File: config.mk
export PLATFORM = ihp-sg13g2
export DESIGN_NAME = bch_decode_ctrl
export DESIGN_NICKNAME = d
export VERILOG_FILES = /design/src/rtl/bch_decode_ctrl.sv
export SDC_FILE = /design/constraint.sdc
export NUM_CORES = 1
export LEC_CHECK = 0
export BUFFER_PORTS_ARGS = -buffer_cell sg13g2_buf_2
export CELL_PAD_IN_SITES_DETAIL_PLACEMENT = 1
export CELL_PAD_IN_SITES_GLOBAL_PLACEMENT = 1
export CORE_ASPECT_RATIO = 1.4
export CORE_MARGIN = 25
export CORE_UTILIZATION = 45
export CTS_BUF_LIST = sg13g2_buf_8
export CTS_CLUSTER_DIAMETER = 60
export DETAILED_ROUTE_END_ITERATION = 7
export GPL_ROUTABILITY_DRIVEN = 0
export MAX_ROUTING_LAYER = Metal4
export PLACE_DENSITY_LB_ADDON = 0.1
export SYNTH_ARGS = -nofsm -noshare
export SYNTH_HDL_FRONTEND = slang
export SYNTH_SLANG_ARGS = --single-unit
File: constraint.sdc
create_clock -name clk -period 4.1 [get_ports clk]
set_input_delay 0.82 -clock clk [delete_from_list [all_inputs] [get_ports clk]]
set_output_delay 0.82 -clock clk [all_outputs]
set_load 0.05 [all_outputs]
File: src/rtl/bch_decode_ctrl.sv
// bch_decode_ctrl: sequential BCH(63,51) t=2 decoder over GF(2^6), x^6+x+1.
// Bit-serial S1/S3 syndromes, single-step key equation, 63-cycle Chien search.
// Optional macro BCH_CTRL_FASTPATH_EN: zero-syndrome words skip the Chien search.
// Ports:
//   clk, rst_n                 clock, async active-low reset
//   in_valid/in_ready/in_data  received word (bit i = coefficient of x^i)
//   out_valid/out_ready        result handshake
//   out_data                   corrected word (original word when out_fail)
//   out_err_cnt, out_fail      bits corrected (0..2), uncorrectable flag
//   cnt_clear                  synchronous clear of the statistics counters
//   cnt_corr, cnt_fail         saturating corrected / failed word counters
module bch_decode_ctrl #(
  parameter int unsigned STAT_W = 16
) (
  input  logic              clk,
  input  logic              rst_n,
  input  logic              in_valid,
  output logic              in_ready,
  input  logic [62:0]       in_data,
  output logic              out_valid,
  input  logic              out_ready,
  output logic [62:0]       out_data,
  output logic [1:0]        out_err_cnt,
  output logic              out_fail,
  input  logic              cnt_clear,
  output logic [STAT_W-1:0] cnt_corr,
  output logic [STAT_W-1:0] cnt_fail
);

  localparam logic [5:0] ALPHA_INV = 6'b100001;
  localparam logic [5:0] LAST_IDX  = 6'd62;

  typedef enum logic [2:0] {IDLE, SYND, KEY, CHIEN, DONE} state_e;

  // Multiply by alpha
  function automatic logic [5:0] gf_mul_a(input logic [5:0] s);
    return {s[4:0], 1'b0} ^ {4'b0000, s[5], s[5]};
  endfunction

  // General GF(2^6) multiply: carry-less product then reduce by x^6+x+1
  function automatic logic [5:0] gf_mul(input logic [5:0] a, input logic [5:0] b);
    logic [10:0] p;
    p = '0;
    for (int k = 0; k < 6; k++)
      if (b[k]) p = p ^ (11'(a) << k);
    for (int k = 10; k >= 6; k--)
      if (p[k]) p = p ^ (11'(7'b1000011) << (k - 6));
    return p[5:0];
  endfunction

  // Multiplicative inverse table; entry 0 is a don't-care
  function automatic logic [5:0] gf_inv(input logic [5:0] v);
    logic [5:0] r;
    case (v)
      6'h01: r = 6'h01; 6'h02: r = 6'h21; 6'h03: r = 6'h3E; 6'h04: r = 6'h31;
      6'h05: r = 6'h2B; 6'h06: r = 6'h1F; 6'h07: r = 6'h2C; 6'h08: r = 6'h39;
      6'h09: r = 6'h25; 6'h0A: r = 6'h34; 6'h0B: r = 6'h1C; 6'h0C: r = 6'h2E;
      6'h0D: r = 6'h28; 6'h0E: r = 6'h16; 6'h0F: r = 6'h19; 6'h10: r = 6'h3D;
      6'h11: r = 6'h36; 6'h12: r = 6'h33; 6'h13: r = 6'h27; 6'h14: r = 6'h1A;
      6'h15: r = 6'h23; 6'h16: r = 6'h0E; 6'h17: r = 6'h18; 6'h18: r = 6'h17;
      6'h19: r = 6'h0F; 6'h1A: r = 6'h14; 6'h1B: r = 6'h22; 6'h1C: r = 6'h0B;
      6'h1D: r = 6'h35; 6'h1E: r = 6'h2D; 6'h1F: r = 6'h06; 6'h20: r = 6'h3F;
      6'h21: r = 6'h02; 6'h22: r = 6'h1B; 6'h23: r = 6'h15; 6'h24: r = 6'h38;
      6'h25: r = 6'h09; 6'h26: r = 6'h32; 6'h27: r = 6'h13; 6'h28: r = 6'h0D;
      6'h29: r = 6'h2F; 6'h2A: r = 6'h30; 6'h2B: r = 6'h05; 6'h2C: r = 6'h07;
      6'h2D: r = 6'h1E; 6'h2E: r = 6'h0C; 6'h2F: r = 6'h29; 6'h30: r = 6'h2A;
      6'h31: r = 6'h04; 6'h32: r = 6'h26; 6'h33: r = 6'h12; 6'h34: r = 6'h0A;
      6'h35: r = 6'h1D; 6'h36: r = 6'h11; 6'h37: r = 6'h3C; 6'h38: r = 6'h24;
      6'h39: r = 6'h08; 6'h3A: r = 6'h3B; 6'h3B: r = 6'h3A; 6'h3C: r = 6'h37;
      6'h3D: r = 6'h10; 6'h3E: r = 6'h03; 6'h3F: r = 6'h20;
      default: r = 6'h00;
    endcase
    return r;
  endfunction

  state_e              state_q, state_d;
  logic [62:0]         word_q, word_d;       // received word, kept for fail restore
  logic [62:0]         corr_q, corr_d;       // working corrected word
  logic [5:0]          s1_q, s1_d, s3_q, s3_d;
  logic [5:0]          sig1_q, sig1_d, sig2_q, sig2_d;
  logic [5:0]          x_q, x_d;
  logic [5:0]          idx_q, idx_d;
  logic [1:0]          roots_q, roots_d, exp_roots_q, exp_roots_d;
  logic                fail_q, fail_d;
  logic                in_ready_q, in_ready_d;
  logic                out_valid_q, out_valid_d;
  logic [62:0]         out_data_q, out_data_d;
  logic [1:0]          out_err_cnt_q, out_err_cnt_d;
  logic                out_fail_q, out_fail_d;
  logic [STAT_W-1:0]   cnt_corr_q, cnt_corr_d, cnt_fail_q, cnt_fail_d;

  logic [5:0]          s1_sq, s1_cube, chien_sum;
  logic                hit, end_fail, handshake;
  logic [1:0]          roots_inc;
  logic [62:0]         corr_flip;

  // Next-state and output logic
  always_comb begin
    state_d       = state_q;
    word_d        = word_q;
    corr_d        = corr_q;
    s1_d          = s1_q;
    s3_d          = s3_q;
    sig1_d        = sig1_q;
    sig2_d        = sig2_q;
    x_d           = x_q;
    idx_d         = idx_q;
    roots_d       = roots_q;
    exp_roots_d   = exp_roots_q;
    fail_d        = fail_q;
    in_ready_d    = in_ready_q;
    out_valid_d   = out_valid_q;
    out_data_d    = out_data_q;
    out_err_cnt_d = out_err_cnt_q;
    out_fail_d    = out_fail_q;
    cnt_corr_d    = cnt_corr_q;
    cnt_fail_d    = cnt_fail_q;

    s1_sq     = gf_mul(s1_q, s1_q);
    s1_cube   = gf_mul(s1_sq, s1_q);
    chien_sum = gf_mul(sig1_q, x_q) ^ gf_mul(sig2_q, gf_mul(x_q, x_q));
    // A fail found in KEY suppresses every flip
    hit       = !fail_q && (chien_sum == 6'd1);
    corr_flip = corr_q ^ (63'(hit) << idx_q);
    roots_inc = roots_q + 2'(hit);
    end_fail  = fail_q || (roots_inc != exp_roots_q);
    handshake = out_valid_q && out_ready;

    unique case (state_q)
      IDLE: begin
        if (in_valid && in_ready_q) begin
          word_d     = in_data;
          corr_d     = in_data;
          s1_d       = '0;
          s3_d       = '0;
          idx_d      = LAST_IDX;
          in_ready_d = 1'b0;
          state_d    = SYND;
        end
      end
      // Horner evaluation of r(a) and r(a^3), highest coefficient first
      SYND: begin
        s1_d  = gf_mul_a(s1_q) ^ {5'b0, word_q[idx_q]};
        s3_d  = gf_mul_a(gf_mul_a(gf_mul_a(s3_q))) ^ {5'b0, word_q[idx_q]};
        idx_d = idx_q - 6'd1;
        if (idx_q == 6'd0) state_d = KEY;
      end
      KEY: begin
        x_d         = 6'd1;
        idx_d       = 6'd0;
        roots_d     = 2'd0;
        sig1_d      = s1_q;
        sig2_d      = '0;
        fail_d      = 1'b0;
        exp_roots_d = 2'd0;
        state_d     = CHIEN;
        if (s1_q == 6'd0) begin
          if (s3_q != 6'd0) begin
            fail_d = 1'b1;
          end else begin
`ifdef BCH_CTRL_FASTPATH_EN
            state_d       = DONE;
            out_valid_d   = 1'b1;
            out_data_d    = word_q;
            out_err_cnt_d = 2'd0;
            out_fail_d    = 1'b0;
`endif
          end
        end else if (s3_q == s1_cube) begin
          exp_roots_d = 2'd1;
        end else begin
          sig2_d      = s1_sq ^ gf_mul(s3_q, gf_inv(s1_q));
          exp_roots_d = 2'd2;
        end
      end
      // Step i tests x = a^-i, i.e. whether bit i is an error location
      CHIEN: begin
        corr_d  = corr_flip;
        roots_d = roots_inc;
        x_d     = gf_mul(x_q, ALPHA_INV);
        idx_d   = idx_q + 6'd1;
        if (idx_q == LAST_IDX) begin
          state_d       = DONE;
          out_valid_d   = 1'b1;
          out_fail_d    = end_fail;
          out_data_d    = end_fail ? word_q : corr_flip;
          out_err_cnt_d = end_fail ? 2'd0 : roots_inc;
        end
      end
      DONE: begin
        if (out_ready) begin
          out_valid_d = 1'b0;
          in_ready_d  = 1'b1;
          state_d     = IDLE;
        end
      end
      default: state_d = IDLE;
    endcase

    // Statistics: clear has priority over the handshake increment
    if (cnt_clear) begin
      cnt_corr_d = '0;
      cnt_fail_d = '0;
    end else if (handshake) begin
      if (out_fail_q && (cnt_fail_q != '1))
        cnt_fail_d = cnt_fail_q + STAT_W'(1);
      if (!out_fail_q && (out_err_cnt_q != 2'd0) && (cnt_corr_q != '1))
        cnt_corr_d = cnt_corr_q + STAT_W'(1);
    end
  end

  // State register
  always_ff @(posedge clk or negedge rst_n) begin
    if (!rst_n) begin
      state_q       <= IDLE;
      word_q        <= '0;
      corr_q        <= '0;
      s1_q          <= '0;
      s3_q          <= '0;
      sig1_q        <= '0;
      sig2_q        <= '0;
      x_q           <= '0;
      idx_q         <= '0;
      roots_q       <= '0;
      exp_roots_q   <= '0;
      fail_q        <= 1'b0;
      in_ready_q    <= 1'b1;
      out_valid_q   <= 1'b0;
      out_data_q    <= '0;
      out_err_cnt_q <= '0;
      out_fail_q    <= 1'b0;
      cnt_corr_q    <= '0;
      cnt_fail_q    <= '0;
    end else begin
      state_q       <= state_d;
      word_q        <= word_d;
      corr_q        <= corr_d;
      s1_q          <= s1_d;
      s3_q          <= s3_d;
      sig1_q        <= sig1_d;
      sig2_q        <= sig2_d;
      x_q           <= x_d;
      idx_q         <= idx_d;
      roots_q       <= roots_d;
      exp_roots_q   <= exp_roots_d;
      fail_q        <= fail_d;
      in_ready_q    <= in_ready_d;
      out_valid_q   <= out_valid_d;
      out_data_q    <= out_data_d;
      out_err_cnt_q <= out_err_cnt_d;
      out_fail_q    <= out_fail_d;
      cnt_corr_q    <= cnt_corr_d;
      cnt_fail_q    <= cnt_fail_d;
    end
  end

  assign in_ready    = in_ready_q;
  assign out_valid   = out_valid_q;
  assign out_data    = out_data_q;
  assign out_err_cnt = out_err_cnt_q;
  assign out_fail    = out_fail_q;
  assign cnt_corr    = cnt_corr_q;
  assign cnt_fail    = cnt_fail_q;

endmodule

File: ihp-sg13g2_excerpts/config.mk
# From ihp-sg13g2/config.mk (excerpt)
# The design's config.mk overrides what is set with ?=.
export DONT_USE_CELLS += \
sg13g2_lgcp_1 \
sg13g2_sighold \
sg13g2_slgcp_1 \
sg13g2_dfrbp_2
export MIN_ROUTING_LAYER    ?= Metal2
export MAX_ROUTING_LAYER    ?= Metal5
File: ihp-sg13g2_excerpts/tech.lef
# From ihp-sg13g2/lef/sg13g2_tech.lef (excerpt)
LAYER Metal1
  TYPE ROUTING ;
  DIRECTION HORIZONTAL ;
  PITCH 0.42 ;
  WIDTH 0.16 ;
END Metal1
LAYER Metal2
  TYPE ROUTING ;
  DIRECTION VERTICAL ;
  PITCH 0.48 ;
  WIDTH 0.20 ;
END Metal2
LAYER Metal3
  TYPE ROUTING ;
  DIRECTION HORIZONTAL ;
  PITCH 0.42 ;
  WIDTH 0.20 ;
END Metal3
LAYER Metal4
  TYPE ROUTING ;
  DIRECTION VERTICAL ;
  PITCH 0.48 ;
  WIDTH 0.20 ;
END Metal4
LAYER Metal5
  TYPE ROUTING ;
  DIRECTION HORIZONTAL ;
  PITCH 0.42 ;
  WIDTH 0.20 ;
END Metal5
# From ihp-sg13g2/lef/sg13g2_stdcell.lef (excerpt)
SITE CoreSite
  CLASS CORE ;
  SIZE 0.48 BY 3.78 ;
END CoreSite
File: ihp-sg13g2_excerpts/setRC.tcl
# From ihp-sg13g2/setRC.tcl (excerpt)
# Resistance in kohm and capacitance in pF, per um of wire. Final timing uses extracted values instead.
set_layer_rc -layer Metal2 -resistance 2.53519E-03 -capacitance 1.69121E-04
set_layer_rc -layer Metal3 -resistance 1.54329E-03 -capacitance 1.82832E-04
set_layer_rc -layer Metal4 -resistance 6.31424E-04 -capacitance 1.66454E-04
set_layer_rc -layer Metal5 -resistance 6.84051E-04 -capacitance 8.57431E-05
set_wire_rc -signal -resistance 2.07259E-03 -capacitance 1.73072E-04
set_wire_rc -clock -resistance 2.48603E-03 -capacitance 1.44812E-04
File: ihp-sg13g2_excerpts/cells.lib
/* An excerpt, not the whole library; the values are those that the flow read. It holds, for a
   selection of cell families, the type with the most total area after synthesis of the first run.
   Some cells of the worst setup path after synthesis of the first run are included. Delay tables
   are given for some arcs of that path, cut to the rows and columns near its slews and loads. Where
   several tables fit an arc's edges, the slowest sets its delay; tables that set no delay on this
   path are left out. Other cells, attributes and tables are omitted. */
/* ihp-sg13g2/lib/sg13g2_stdcell_typ_1p20V_25C.lib */
library (sg13g2_stdcell_typ_1p20V_25C) {
  delay_model : table_lookup;
  capacitive_load_unit (1,pf);
  leakage_power_unit : "1pW";
  time_unit : "1ns";
  voltage_unit : "1V";
  nom_temperature : 25;
  nom_voltage : 1.2;
  operating_conditions (sg13g2_stdcell_typ_1p20V_25C) {
    process : 1;
    temperature : 25;
    voltage : 1.2;
  }
  lu_table_template (TIMING_DELAY_7x7ds1) {
    variable_1 : input_net_transition;
    variable_2 : total_output_net_capacitance;
  }
  cell (sg13g2_a221oi_1) {
    area : 14.5152;
    pin (Y) {
      direction : "output";
      function : "!((A1*A2)+(B1*B2)+C1)";
      timing () {
        related_pin : "B1";
        timing_sense : negative_unate;
        timing_type : combinational;
        when : "(A1 * !A2 * B2 * !C1)";
        cell_rise (TIMING_DELAY_7x7ds1) {
          index_1 ("0.0186, 0.0966");
          index_2 ("0.001, 0.0234, 0.039");
          values ( \
            "0.0954356, 0.296232, 0.433787", \
            "0.122105, 0.32595, 0.464102" \
          );
        }
      }
    }
    pin (A1) {
      direction : "input";
      capacitance : 0.00296655;
    }
    pin (A2) {
      direction : "input";
      capacitance : 0.00300247;
    }
    pin (B1) {
      direction : "input";
      capacitance : 0.00292453;
    }
    pin (B2) {
      direction : "input";
      capacitance : 0.00302059;
    }
    pin (C1) {
      direction : "input";
      capacitance : 0.0028559;
    }
  }
  cell (sg13g2_buf_1) {
    area : 7.2576;
    cell_leakage_power : 110.317;
    pin (X) {
      direction : "output";
      function : "A";
      timing () {
        related_pin : "A";
        timing_sense : positive_unate;
        timing_type : combinational;
        cell_rise (TIMING_DELAY_7x7ds1) {
          index_1 ("0.0186, 0.0966");
          index_2 ("0.001, 0.0234");
          values ( \
            "0.0497009, 0.115315", \
            "0.0829743, 0.149228" \
          );
        }
      }
    }
    pin (A) {
      direction : "input";
      capacitance : 0.00226339;
    }
  }
  cell (sg13g2_dfrbpq_1) {
    area : 48.9888;
    cell_leakage_power : 510.516;
    pin (Q) {
      direction : "output";
      function : "IQ";
    }
    pin (CLK) {
      direction : "input";
      capacitance : 0.00276968;
    }
    pin (D) {
      direction : "input";
      capacitance : 0.00141962;
    }
    pin (RESET_B) {
      direction : "input";
      capacitance : 0.00508666;
    }
    ff (IQ,IQN) {
      clear : "RESET_B'";
      clocked_on : "CLK";
      next_state : "D";
    }
  }
  cell (sg13g2_nand3_1) {
    area : 9.072;
    cell_leakage_power : 87.1848;
    pin (Y) {
      direction : "output";
      function : "!(A*B*C)";
      timing () {
        related_pin : "A";
        timing_sense : negative_unate;
        timing_type : combinational;
        cell_fall (TIMING_DELAY_7x7ds1) {
          index_1 ("0.0186, 0.0966, 0.174");
          index_2 ("0.001, 0.0234");
          values ( \
            "0.0439296, 0.180243", \
            "0.0694206, 0.217081", \
            "0.0856332, 0.252329" \
          );
        }
      }
      timing () {
        related_pin : "C";
        timing_sense : negative_unate;
        timing_type : combinational;
        cell_fall (TIMING_DELAY_7x7ds1) {
          index_1 ("0.0186, 0.0966, 0.174");
          index_2 ("0.001, 0.0234, 0.039");
          values ( \
            "0.0571511, 0.192513, 0.285443", \
            "0.0828929, 0.223763, 0.317191", \
            "0.099889, 0.250183, 0.344842" \
          );
        }
      }
    }
    pin (A) {
      direction : "input";
      capacitance : 0.00287977;
    }
    pin (B) {
      direction : "input";
      capacitance : 0.00300949;
    }
    pin (C) {
      direction : "input";
      capacitance : 0.00297917;
    }
  }
  cell (sg13g2_nor2b_1) {
    area : 9.072;
    pin (Y) {
      direction : "output";
      function : "!(A+!B_N)";
      timing () {
        related_pin : "B_N";
        timing_sense : positive_unate;
        timing_type : combinational;
        cell_rise (TIMING_DELAY_7x7ds1) {
          index_1 ("0.0966, 0.174");
          index_2 ("0.001, 0.0234, 0.039");
          values ( \
            "0.105429, 0.236985, 0.327056", \
            "0.126989, 0.258726, 0.348764" \
          );
        }
      }
    }
    pin (A) {
      direction : "input";
      capacitance : 0.00292348;
    }
    pin (B_N) {
      direction : "input";
      capacitance : 0.00226593;
    }
  }
  cell (sg13g2_o21ai_1) {
    area : 9.072;
    cell_leakage_power : 126.64;
    pin (Y) {
      direction : "output";
      function : "!((A1+A2)*B1)";
    }
    pin (A1) {
      direction : "input";
      capacitance : 0.00337155;
    }
    pin (A2) {
      direction : "input";
      capacitance : 0.0033406;
    }
    pin (B1) {
      direction : "input";
      capacitance : 0.00320963;
    }
  }
  cell (sg13g2_xnor2_1) {
    area : 14.5152;
    cell_leakage_power : 194.767;
    pin (Y) {
      direction : "output";
      function : "!(A^B)";
    }
    pin (A) {
      direction : "input";
      capacitance : 0.00562179;
    }
    pin (B) {
      direction : "input";
      capacitance : 0.00508831;
    }
  }
}
* Yosys cells after proc, flatten, opt, wreduce, memory -nomap -nowiden
Memory sizes are Yosys's and may differ from the RTL's.
Cells that the tools add are included.
** Word-level totals
- Bits of input ports :: 68
- Logic and storage cells :: 296
- Memories kept :: 1
- ROM bits :: 384
- Register bits after elaboration :: 270
- Output and inout bits :: 100
** Operators by class
- Shifts and indexed selects :: 1
- Add/sub/neg operators :: 5
- Reduce and logical (&&, ||, !) cells :: 33
- Bitwise logic cells :: 75
- Eq/ne operators :: 14
- Multiplexer cells :: 147
- Order comparisons :: 1
** Memory list
- (no name shown) :: words 64, width 6, read ports 1, clocked after memory_dff 0, write ports 0, line 54 : case (v)
** Operator list (number)
- 2-to-1 mux 11 bit :: 48
- 2-to-1 mux 6 bit :: 23
- 2-to-1 mux 63 bit :: 2
- case mux 63 bit (2 select lines) :: 1
- 2-to-1 mux 16 bit :: 6
- NOT 2 bit :: 35
- bitwise XOR 11 x 10 -> 11 bit :: 6
- bitwise XOR 11 bit :: 6
- bitwise XOR 11 x 8 -> 11 bit :: 6
- bitwise XOR 11 x 9 -> 11 bit :: 6
- left shift 1 x 6 -> 63 bit :: 1
- bitwise XOR 63 bit :: 1
- bitwise XOR 11 x 7 -> 11 bit :: 4
- 2-to-1 mux 10 bit :: 4
- 2-to-1 mux 9 bit :: 4
- case mux 6 bit (2 select lines) :: 3
- 2-to-1 mux 5 bit :: 7
- 2-to-1 mux 3 bit :: 11
- adder 16 x 1 -> 16 bit (second input constant) :: 2
- 2-to-1 mux 8 bit :: 4
- inequality test 16 bit (second input constant) :: 2
- 2-to-1 mux 4 bit :: 7
- 2-to-1 mux 7 bit :: 4
- case mux 6 bit (4 select lines) :: 1
- 34 further kinds :: 82

* Longest topological paths before layout
Gate-level depths: netlist of the first run.
- Depth after elaboration :: 103
- Depth in mapped cells :: 18
- Depth with buffers taken out :: 11

* Worst setup path before layout of the first run
OpenSTA, ideal clock, no wires.
- Kind :: in2reg
- From :: input out_ready
- To :: register cnt_fail_q[14], in the netlist cnt_fail[14]
- Required time :: 3962 ps
- Path buffers :: 1
- Stages :: 8
- Setup time :: 138 ps
- Path slack :: 2010 ps
- Data arrival time :: 1952 ps
- Cell sequence :: buf_1 -> nand3_1 -> a21oi_1 -> nor2b_1 -> nor2b_1 -> nor2b_1 -> nand3_1 -> a221oi_1
** On the way
- Cells in the longest elaborated chain, start to end :: 3
** Ends and longest elaborated chain
- start: declaration :: line 21 : input logic out_ready,
- logical AND 1 bit :: line 127 : handshake = out_valid_q && out_ready;
- nonzero test 2 bit (no source line)
- AND reduction 2 bit (no source line)
- end signal: assignment :: line 253 : cnt_fail_q <= cnt_fail_d;
- end: declaration :: line 90 : logic [STAT_W-1:0] cnt_corr_q, cnt_corr_d, cnt_fail_q, cnt_fail_d;
No other way between the ends.
A chain may end at the register's enable or synchronous reset.

* Worst setup path after layout of the first run
- From :: register x_q[5]
- To :: register out_data_q[44], in the netlist out_data[44]
** On the way
- Cells in the longest elaborated chain, start to end :: 36
- Elaborated cells on any way between the ends :: 62
- Classes of those cells :: add/sub (1); eq/ne (2); shift (1); mux (29); bitwise (27); reduce/logical (2)
** Ends and longest elaborated chain
- start: declaration :: line 81 : logic [5:0] x_q, x_d;
- start signal: assignment :: line 222 : x_q <= '0;
- start signal: assignment :: line 242 : x_q <= x_d;
- bitwise XOR 11 x 7 -> 11 bit :: line 45 : if (b[k]) p = p ^ (11'(a) << k);
- 2-to-1 mux 11 bit :: line 45
- bitwise XOR 11 x 8 -> 11 bit :: line 45
- 2-to-1 mux 11 bit :: line 45
- bitwise XOR 11 x 9 -> 11 bit :: line 45
- 2-to-1 mux 11 bit :: line 45
- bitwise XOR 11 x 10 -> 11 bit :: line 45
- 2-to-1 mux 11 bit :: line 45
- [... 20 more ...]
- 2-to-1 mux 2 bit :: line 47 : if (p[k]) p = p ^ (11'(7'b1000011) << (k - 6));
- bitwise XOR 6 bit * :: line 121 : chien_sum = gf_mul(sig1_q, x_q) ^ gf_mul(sig2_q, gf_mul(x_q, x_q));
- == test 6 x 1 -> 1 bit * :: line 123 : hit = !fail_q && (chien_sum == 6'd1);
- logical AND 1 bit * :: line 123
- adder 2 x 1 -> 2 bit :: line 125 : roots_inc = roots_q + 2'(hit);
- inequality test 2 bit :: line 126 : end_fail = fail_q || (roots_inc != exp_roots_q);
- logical OR 1 bit :: line 126
- 2-to-1 mux 63 bit * :: line 186 : out_data_d = end_fail ? word_q : corr_flip;
- end signal: assignment :: line 249 : out_data_q <= out_data_d;
- end: declaration :: line 87 : logic [62:0] out_data_q, out_data_d;
Mark *: on every way between the ends. The rest lies on a longest branch, timed or not.

* The excerpt's cells in the synthesized netlist of the first run
** Instances and area
- dfrbpq_1 :: number 270, area 13227.0 µm²
- o21ai_1 :: number 217, area 1968.6 µm²
- nand3_1 :: number 186, area 1687.4 µm²
- xnor2_1 :: number 101, area 1466.0 µm²
- buf_1 :: number 149, area 1081.4 µm²
- nor2b_1 :: number 30, area 272.2 µm²
- a221oi_1 :: number 17, area 246.8 µm²
- types not in the excerpt (30) :: number 1052, area 11425.9 µm²
- total :: number 2022, area 31375.2 µm²

* Cell delays on the worst setup path before layout of the first run
OpenSTA, ideal clock, no wires.
** Launch
- Kind :: in2reg
- Input arrival :: 0.8200 ns
** Arc by arc
- buf_1 :: timing arc A -> X, edge in and out rise -> rise, input transition 0.0000 ns, fanout 5, output load 0.0148 pF, cell delay 0.0820 ns, arrival at the output 0.9020 ns
- nand3_1 :: timing arc A -> Y, edge in and out rise -> fall, input transition 0.0690 ns, fanout 2, output load 0.0057 pF, cell delay 0.0903 ns, arrival at the output 0.9923 ns
- a21oi_1 :: timing arc B1 -> Y, edge in and out fall -> rise, input transition 0.1005 ns, fanout 5, output load 0.0167 pF, cell delay 0.1724 ns, arrival at the output 1.1646 ns
- nor2b_1 :: timing arc B_N -> Y, edge in and out rise -> rise, input transition 0.1693 ns, fanout 4, output load 0.0131 pF, cell delay 0.1967 ns, arrival at the output 1.3613 ns
- nor2b_1 :: timing arc B_N -> Y, edge in and out rise -> rise, input transition 0.1370 ns, fanout 4, output load 0.0136 pF, cell delay 0.1908 ns, arrival at the output 1.5521 ns
- nor2b_1 :: timing arc B_N -> Y, edge in and out rise -> rise, input transition 0.1437 ns, fanout 3, output load 0.0113 pF, cell delay 0.1791 ns, arrival at the output 1.7312 ns
- nand3_1 :: timing arc C -> Y, edge in and out rise -> fall, input transition 0.1212 ns, fanout 1, output load 0.0029 pF, cell delay 0.1007 ns, arrival at the output 1.8319 ns
- a221oi_1 :: timing arc B1 -> Y, edge in and out fall -> rise, input transition 0.0800 ns, fanout 1, output load 0.0014 pF, cell delay 0.1202 ns, arrival at the output 1.9521 ns
** At the end point
- Data arrival time :: 1.9521 ns
- Required time :: 3.9618 ns
- Path slack :: 2.0097 ns

==> results.sh, run 1 <==
export IMPL_status="completed"
export IMPL_crit_fanout=8
export IMPL_ir_drop_mv=7.17
export IMPL_chipHeight_um=362
export IMPL_initial_core_util=0.455
export IMPL_drv_slew=0
export IMPL_fin_skew_ns=0.0147
export IMPL_final_area_mm2=0.0335
export IMPL_worstHoldPathType="flop to flop"
export IMPL_worst_path_buf_inv=4
export IMPL_cts_sinks=270
export IMPL_chipWidth_um=273
export IMPL_via_per_inst=6.70
export IMPL_slowest_stage="a22oi_1"
export IMPL_ctsHoldBuffers=0
export IMPL_n_tap_cell=0
export IMPL_area_delta_synth_final_pct=6.78
export IMPL_antenna_found_initial=0
export IMPL_drv_cap=0
export IMPL_drc=0
export IMPL_cpMostUsedCell="buf_1"
export IMPL_critPathLaunchType="flop"
export IMPL_postCtsSetupRepairBufs=0
export IMPL_power_net_switching_mw=3.65
export IMPL_crit_family="buffers and inverters"
export IMPL_p_clk_frac=0.151
export IMPL_via_count=15208
export IMPL_timing_fmax_mhz=305
export IMPL_avgSynthCellArea_um2=15.5
export IMPL_path_cells="buf_1 > buf_1 > mux2_1 > a22oi_1 > xor2_1 > xnor2_1 > xnor2_1 > mux2_2 > or3_1 > a22oi_1 > nand2b_2 > buf_1 > buf_1 > o21ai_1"
export IMPL_arrival_ns=3.45
export IMPL_fin_cells=2269
export IMPL_multiInputGateArea_mm2=0.0153
export IMPL_dp_hpwl_mm=62.0
export IMPL_ys_types=37
export IMPL_post_route_min_period_ns=3.28
export IMPL_powerDensity_mw_per_mm2=329
export IMPL_grt_pass1_vias=16177
export IMPL_n_antenna_cell=0
export IMPL_yosysTopAreaCell="dfrbpq_1"
export IMPL_grt_setup_unrepaired="false"
export IMPL_leakage_nw=2170
export IMPL_yosysWarningCount=1
export IMPL_worst_setup_path_end_kind="flop"
export IMPL_fin_crit_sh=0.800
export IMPL_die_area_mm2=0.0990
export IMPL_worstSetupPathType="flop to flop"
export IMPL_dp_cells=2209
export IMPL_tns_ns=0
export IMPL_place_area_mm2=0.0322
export IMPL_num_rows=82
export IMPL_synth_most_common_cell="dfrbpq_1"
export IMPL_max_stage_delay_ns=0.38
export IMPL_ys_seq_elements=270
export IMPL_fill_cells=4790
export IMPL_swShare=0.331
export IMPL_grt_usage=0.141
export IMPL_netlist_area_mm2=0.0314
export IMPL_combinationalPowerShare=0.373
export IMPL_cts_resized=0
export IMPL_design_core_area_mm2=0.0690
export IMPL_postRouteAntennaNets=0
export IMPL_grt_start_max_net_pins=9
export IMPL_synth_top_cells_by_count="270 x dfrbpq_1, 217 x o21ai_1, 202 x nand2_1"
export IMPL_cts_root_buf="buf_8"
export IMPL_drv_fanout=0
export IMPL_cts_tree="done"
export IMPL_io_pins=168
export IMPL_internal_power_mw=7.36
export IMPL_whs_ns=0.281
export IMPL_overflow=0
export IMPL_wl_per_cell_um=34.5
export IMPL_cts_buffers_inserted=46
export IMPL_layout_drive_gt1_share=0.107
export IMPL_routed_wl_mm=78.3
export IMPL_grt_pass1_wl_mm=119
export IMPL_drt_iter0_drc=771
export IMPL_port_buffers=167
export IMPL_yosysTopAreaCellShare=0.422
export IMPL_drt_first_pass_iters=5
export IMPL_path_clk_slew_ns=0.03
export IMPL_seqPwrFrac=0.475
export IMPL_insertion_delay_ns=0.30
export IMPL_nets=2325
export IMPL_synth_area_top_cells="dfrbpq_1 42%, o21ai_1 6.3%, nand3_1 5.4%, nand2_1 4.7%, xnor2_1 4.7%"
export IMPL_power_mw=11.0
export IMPL_htreeDepth=3
export IMPL_cp_data_required_time_ns=4.27
export IMPL_syn_inst=2022
export IMPL_seq_area_mm2=0.0132
export IMPL_hold_violations=0
export IMPL_setup_viol=0
export IMPL_slew_limit_headroom=0.606
export IMPL_cts_buffer_depth=3
export IMPL_worstMarginPinSlew_ns=0.988
export IMPL_yosysSeqAreaShare=0.422
export IMPL_ys_flop_type="dfrbpq_1"
export IMPL_syn_num_nets=2090
==> placed cells by master, fill, tap and decap left out, types with 3 or more instances in the layout <==
cell type	count
a21o_1	17
a21oi_1	67
a221oi_1	17
a22oi_1	80
and2_1	24
buf_1	229
buf_2	179
buf_8	51
dfrbpq_1	270
inv_1	88
mux2_1	52
mux4_1	16
nand2_1	202
nand2b_1	44
nand3_1	186
nand3b_1	3
nand4_1	66
nor2_1	126
nor2b_1	30
nor3_1	18
nor3_2	3
nor4_1	8
o21ai_1	217
or2_1	13
or3_1	51
or4_1	4
xnor2_1	101
xor2_1	96
==> registers in the layout (all words and copies together) (netlist names), 3 cells and up <==
signal / flops
state_q: 3
out_data: 63
sig1_q: 6
s1_q: 6
sig2_q: 6
word_q: 63
s3_q: 6
cnt_corr: 16
idx_q: 6
cnt_fail: 16
corr_q: 63
x_q: 6
==> layer usage <==
layer	vias up	GRT usage	wire (um)
Metal1	7649	-	-
Metal2	7305	0.250	41000
Metal3	254	0.166	35900
Metal4	0	0.00129	1510
Metal5	-	-	0
==> kinds of logic (layout without fill, tap and decap cells) <==
logic type	after synthesis	after routing	share of synthesized area
mux	69	69	0.0501
buf+inv	304	551	0.0921
flops	270	270	0.422
simple gates	783	783	0.220
xor+xnor	197	197	0.0911
compound gates	399	399	0.125
==> layout make-up <==
cell class              count  share of cell area
flip-flops and latches    270               0.395
inverters                  83              0.0135
repair buffers            408              0.0981
clock buffers              51              0.0359
multi-input cells        1448               0.455
clock inverters             9             0.00227
==> path summary, 6_finish.rpt <==
| kind | startpoint | endpoint | slack (ns) | depth (start not counted) |
|---|---|---|---|---|
| setup / recovery | x_q[5] | out_data[44] | 0.82 | 14 |
| hold / removal | sig2_q[2] | sig2_q[2] | 0.28 | 2 |
| setup reg to reg | x_q[5] | out_data[44] | 0.82 | 14 |
| hold reg to reg | sig2_q[2] | sig2_q[2] | 0.28 | 2 |
| max in group asynchronous | rst_n | word_q[57] | 2.23 | 5 |
| min in group asynchronous | rst_n | word_q[45] | 0.81 | 1 |
==> power by group through the flow <==
stage	sequential (mW)	combinational, mW	clock (mW)
5_1_grt	5.31	4.53	1.77
6_report	5.23	4.11	1.67
2_1_floorplan	5.16	3.13	0
3_5_place_dp	5.26	4.09	0
3_3_place_gp	5.24	4.00	0
4_1_cts	5.23	4.11	1.67
==> through the flow <==
stage / worst slack, ns / utilization
floorplan: 2.01 / -
global placement: 0.961 / 0.467
detailed placement: 0.826 / 0.467
CTS: 0.818 / 0.485
global route: 0.571 / 0.485
finish: 0.819 / 0.485
==> worst reg2reg max path: cells and delay by family (launching register included) <==
family / cells / stage delay [ns]
AO/OA/AOI/OAI: 3 / 0.60
XOR/XNOR: 3 / 0.51
buffers and inverters: 4 / 0.96
flip-flops: 1 / 0.18
multiplexers: 2 / 0.41
AND/OR/NAND/NOR: 2 / 0.50
Power figures use the tool's default switching activity.
==> run 2: changes to the inputs <==
==> constraint.sdc (replaced) <==
create_clock -name clk -period 3.1 [get_ports clk]
set_input_delay 0.62 -clock clk [delete_from_list [all_inputs] [get_ports clk]]
set_output_delay 0.62 -clock clk [all_outputs]
set_load 0.05 [all_outputs]
==> run 2 against run 1 <==
  * Critical path type unchanged
  * Non-clock buffer count grew 15
  * Highest routed layer unchanged
  * First-iteration DRC count fell by 5.6%
  * Final cell count is 0.62% higher
  * Critical path depth increased by 1
  * Clock-buffer cell count is 1 lower
  * Largest cell class unchanged
  * Core utilization up 0.18 points
  * Critical endpoint is now out_data[60]
  * Largest power group unchanged
  * Worst setup slack worse by 0.46 ns
==> results.sh, run 2 (synthesized netlist as in run 1, its figures left out) <==
export IMPL_layout_drive_gt1_share=0.107
export IMPL_drv_slew=0
export IMPL_postCtsSetupRepairBufs=0
export IMPL_drt_first_pass_iters=4
export IMPL_metal3WireLength_mm=36.4
export IMPL_routed_wl_mm=78.6
export IMPL_ir_drop_mv=6.52
export IMPL_critPathLaunchType="flop"
export IMPL_n_antenna_cell=0
export IMPL_cts_tree="done"
export IMPL_fin_skew_ns=0.0146
export IMPL_fin_cells=2283
export IMPL_fin_crit_sh=0.885
export IMPL_cts_buffers_inserted=47
export IMPL_n_tap_cell=0
export IMPL_timing_fmax_mhz=364
export IMPL_cts_buffer_depth=3
export IMPL_tns_ns=0
export IMPL_multiInputGateArea_mm2=0.0153
export IMPL_port_buffers=167
export IMPL_status="completed"
export IMPL_initial_core_util=0.455
export IMPL_top_layer_used="Metal4"
export IMPL_worstSetupPathType="flop to flop"
export IMPL_via_count=15071
export IMPL_antenna_found_initial=0
export IMPL_r2r_setup_slack_ns=0.36
export IMPL_via_per_inst=6.60
export IMPL_hold_violations=0
export IMPL_dp_cells=2224
export IMPL_arrival_ns=2.93
export IMPL_chipHeight_um=362
export IMPL_postRouteAntennaNets=0
export IMPL_fill_cells=4788
export IMPL_worstHoldPathType="flop to flop"
export IMPL_drc=0
export IMPL_design_core_area_mm2=0.0690
export IMPL_wl_metal2_mm=40.6
export IMPL_min_path_cells=2
export IMPL_drv_cap=0
export IMPL_die_area_mm2=0.0990
export IMPL_chipWidth_um=273
export IMPL_num_rows=82
export IMPL_worstRegToRegCells=15
export IMPL_slew_limit_headroom=0.769
export IMPL_grt_pass1_wl_mm=119
export IMPL_grt_start_max_net_pins=9
export IMPL_io_pins=168
export IMPL_grt_pass1_vias=16153
export IMPL_dp_hpwl_mm=61.6
export IMPL_crit_fanout=8
export IMPL_worstMarginPinSlew_ns=0.579
export IMPL_cts_sinks=270
export IMPL_ctsHoldBuffers=0
export IMPL_min_to="exp_roots_q[1]"
export IMPL_path_clk_slew_ns=0.03
export IMPL_worst_setup_path_end_kind="flop"
export IMPL_cp_data_required_time_ns=3.28
export IMPL_cts_root_buf="buf_8"
export IMPL_area_delta_synth_final_pct=7.19
export IMPL_post_route_min_period_ns=2.74
export IMPL_grt_setup_unrepaired="false"
export IMPL_nets=2341
export IMPL_final_common_cell="dfrbpq_1"
export IMPL_overflow=0
export IMPL_min_from="exp_roots_q[1]"
export IMPL_r2r_end="out_data[60]"
export IMPL_seq_area_mm2=0.0132
export IMPL_leakage_nw=2170
export IMPL_wl_per_cell_um=34.4
export IMPL_r2r_start="x_q[4]"
export IMPL_insertion_delay_ns=0.31
export IMPL_powerDensity_mw_per_mm2=433
export IMPL_setup_viol=0
export IMPL_grt_usage=0.141
export IMPL_cts_resized=0
export IMPL_layout_common_cells="270 x dfrbpq_1, 243 x buf_1, 217 x o21ai_1"
export IMPL_drv_fanout=0
export IMPL_metal4_length_mm=1.66
export IMPL_drt_iter0_drc=728
export IMPL_htreeDepth=3
-- run 2: final cells by class --
class | count | share of cell area
flip-flops and latches | 270 | 0.393
inverters | 83 | 0.0135
clock buffers | 50 | 0.0351
multi-input cells | 1448 | 0.454
clock inverters | 9 | 0.00286
repair buffers | 423 | 0.102
-- run 2: worst max-delay path by stage --
stage                    from  slack [ns]  cells past startpoint      endpoint
floorplan              x_q[5]        1.02                     17  out_data[48]
global placement       x_q[1]        0.45                     15  out_data[53]
detailed placement     x_q[4]        0.38                     15  out_data[60]
CTS                    x_q[1]        0.38                     15  out_data[60]
global route        sig1_q[0]        0.15                     14  out_data[60]
finish                 x_q[4]        0.36                     15  out_data[60]
-- run 2: report_power, final --
| part | switching (mW) | internal (mW) |
|---|---|---|
| combinational | 3.10 | 2.28 |
| sequential | 0.720 | 6.23 |
| clock | 0.995 | 1.22 |
-- run 2: worst max-delay path, stage by stage (launching register included) --
cell,delay [ns]
dfrbpq_1,0.26
buf_1,0.22
buf_1,0.15
nand2_1,0.08
xnor2_1,0.12
xnor2_1,0.12
xnor2_1,0.11
xnor2_1,0.12
nand2b_1,0.09
mux2_1,0.16
or3_1,0.25
a22oi_1,0.15
buf_1,0.23
buf_1,0.23
mux2_1,0.21
mux2_1,0.12
-- run 2: per-stage QoR --
stage	utilization	power, mW	cell area (um^2)	setup WS (ns)	hold WS, ns
2_1_floorplan	-	11.0	31400	1.02	0.270
3_5_place_dp	0.469	12.3	32400	0.381	0.296
6_report	0.487	14.5	33600	0.356	0.298
5_1_grt	0.487	15.3	33600	0.148	0.318
3_3_place_gp	0.469	12.2	32400	0.448	0.287
4_1_cts	0.487	14.6	33600	0.380	0.306
-- run 2: routing by layer --
| layer | up-vias | global-route usage |
|---|---|---|
| Metal5 | - | - |
| Metal4 | 0 | 0.00137 |
| Metal3 | 225 | 0.169 |
| Metal2 | 7171 | 0.248 |
| Metal1 | 7675 | - |
==> run 3: changes to the inputs <==
--- a/config.mk
+++ b/config.mk
@@ -17,6 +17,7 @@
 export GPL_ROUTABILITY_DRIVEN = 0
 export MAX_ROUTING_LAYER = Metal4
 export PLACE_DENSITY_LB_ADDON = 0.1
+export RECOVER_POWER = 25
 export SYNTH_ARGS = -nofsm -noshare
 export SYNTH_HDL_FRONTEND = slang
 export SYNTH_SLANG_ARGS = --single-unit
==> run 3 against run 2 <==
  * Cell area about the same
  * Clock-buffer cell count is the same
  * First-iteration DRC count did not move
  * Total power hardly changed
  * Combinational power is essentially flat
  * Largest cell class unchanged
  * Worst setup slack about the same
  * Critical path depth unchanged
  * Critical path type unchanged
  * Critical endpoint unchanged
  * Largest power group unchanged
  * Highest routed layer unchanged
  * Die area is the same
  * Sequential power hardly changed
  * Fmax is essentially flat
==> results.sh, run 3 (synthesized netlist as in run 1, its figures left out) <==
export IMPL_grt_start_max_net_pins=9
export IMPL_via_per_inst=6.60
export IMPL_drv_fanout=0
export IMPL_chipHeight_um=362
export IMPL_path_clk_slew_ns=0.03
export IMPL_fin_crit_sh=0.885
export IMPL_worstSetupPathType="flop to flop"
export IMPL_min_path_cells=2
export IMPL_port_buffers=167
export IMPL_final_area_mm2=0.0336
export IMPL_die_area_mm2=0.0990
export IMPL_critPathLaunchType="flop"
export IMPL_grt_setup_unrepaired="false"
export IMPL_overflow=0
export IMPL_layout_drive_gt1_share=0.106
export IMPL_layout_common_cells="270 x dfrbpq_1, 246 x buf_1, 217 x o21ai_1"
export IMPL_powerDensity_mw_per_mm2=433
export IMPL_post_route_min_period_ns=2.74
export IMPL_worstMarginPinSlew_ns=0.577
export IMPL_wl_per_cell_um=34.4
export IMPL_cts_tree="done"
export IMPL_min_to="exp_roots_q[1]"
export IMPL_arrival_ns=2.93
export IMPL_r2r_setup_slack_ns=0.36
export IMPL_routed_wl_mm=78.6
export IMPL_cts_resized=0
export IMPL_postRouteAntennaNets=0
export IMPL_place_area_mm2=0.0324
export IMPL_grt_pass1_vias=16153
export IMPL_postCtsSetupRepairBufs=0
export IMPL_cts_root_buf="buf_8"
export IMPL_tns_ns=0
export IMPL_final_common_cell="dfrbpq_1"
export IMPL_leakage_nw=2170
export IMPL_grt_usage=0.141
export IMPL_cts_sinks=270
export IMPL_drt_iter0_drc=728
export IMPL_setup_viol=0
export IMPL_io_pins=168
export IMPL_insertion_delay_ns=0.31
export IMPL_drv_cap=0
export IMPL_cp_data_required_time_ns=3.28
export IMPL_path_cells="buf_1 > buf_1 > nand2_1 > xnor2_1 > xnor2_1 > xnor2_1 > xnor2_1 > nand2b_1 > mux2_1 > or3_1 > a22oi_1 > buf_1 > buf_1 > mux2_1 > mux2_1"
export IMPL_initial_core_util=0.455
export IMPL_num_rows=82
export IMPL_worstRegToRegCells=15
export IMPL_min_from="exp_roots_q[1]"
export IMPL_fin_skew_ns=0.0152
export IMPL_n_antenna_cell=0
export IMPL_worstHoldPathType="flop to flop"
export IMPL_slowest_stage="dfrbpq_1"
export IMPL_r2r_start="x_q[4]"
export IMPL_drt_first_pass_iters=4
export IMPL_hold_violations=0
export IMPL_dp_hpwl_mm=61.6
export IMPL_drv_slew=0
export IMPL_via_count=15073
export IMPL_worst_setup_path_end_kind="flop"
export IMPL_ctsHoldBuffers=0
export IMPL_drc=0
export IMPL_crit_fanout=8
export IMPL_chipWidth_um=273
export IMPL_cts_buffers_inserted=47
export IMPL_nets=2341
export IMPL_cts_buffer_depth=3
export IMPL_htreeDepth=3
export IMPL_antenna_found_initial=0
export IMPL_area_delta_synth_final_pct=7.17
export IMPL_timing_fmax_mhz=364
export IMPL_r2r_end="out_data[60]"
export IMPL_max_stage_delay_ns=0.26
export IMPL_n_tap_cell=0
export IMPL_design_core_area_mm2=0.0690
export IMPL_status="completed"
export IMPL_ir_drop_mv=6.52
export IMPL_grt_pass1_wl_mm=119
export IMPL_slew_limit_headroom=0.770
## run 3: changes by cell type in the layout (fill, tap and decap cells not counted)
cell / change
buf_1: +3
buf_2: -3
## run 3: how the worst max path moves through the flow
stage	start	endpoint	slack (ns)	depth (start not counted)
after global placement	x_q[1]	out_data[53]	0.45	15
final	x_q[4]	out_data[60]	0.36	15
after global routing	sig1_q[0]	out_data[60]	0.15	14
after CTS	x_q[1]	out_data[60]	0.38	15
after floorplan	x_q[5]	out_data[48]	1.02	17
after detailed placement	x_q[4]	out_data[60]	0.38	15
## run 3: per-stage QoR
step | hold WS (ns) | setup WS (ns) | instances | utilization | power (mW)
after CTS | 0.306 | 0.380 | 2283 | 0.487 | 14.6
after floorplan | 0.270 | 1.02 | 2022 | - | 11.0
after detailed placement | 0.296 | 0.381 | 2224 | 0.469 | 12.3
final | 0.298 | 0.356 | 2283 | 0.487 | 14.5
after global placement | 0.287 | 0.448 | 2224 | 0.469 | 12.2
after global routing | 0.318 | 0.148 | 2283 | 0.487 | 15.3
## run 3: worst max-delay path: cells and delay by family (launching register included)
family	cells	cell delay, ns
DFF	1	0.26
muxes	3	0.49
AOI/OAI and AO/OA	1	0.15
buffers and inverters	4	0.83
and+or+nand+nor	3	0.42
xor gates and xnor gates	4	0.47
## run 3: layout make-up
class | count | area (um^2)
Clock inverter | 9 | 96.2
Clock buffer | 50 | 1180
Fill cell | 4789 | 35400
Timing Repair Buffer | 423 | 3410
Sequential cell | 270 | 13200
Multi-Input combinational cell | 1448 | 15300
Inverter | 83 | 454
## run 3: power by group
| part | internal (mW) | total [mW] | switching [mW] |
|---|---|---|---|
| logic | 2.28 | 5.38 | 3.10 |
| clock network | 1.22 | 2.21 | 0.995 |
| registers | 6.23 | 6.95 | 0.721 |
| total | 9.73 | 14.5 | 4.82 |
## run 3: per-layer routing
layer | vias up | track usage | wire length [um]
Metal1 | 7673 | - | -
Metal2 | 7176 | 0.248 | 40600
Metal3 | 224 | 0.169 | 36400
Metal4 | 0 | 0.00137 | 1620
Metal5 | - | - | 0
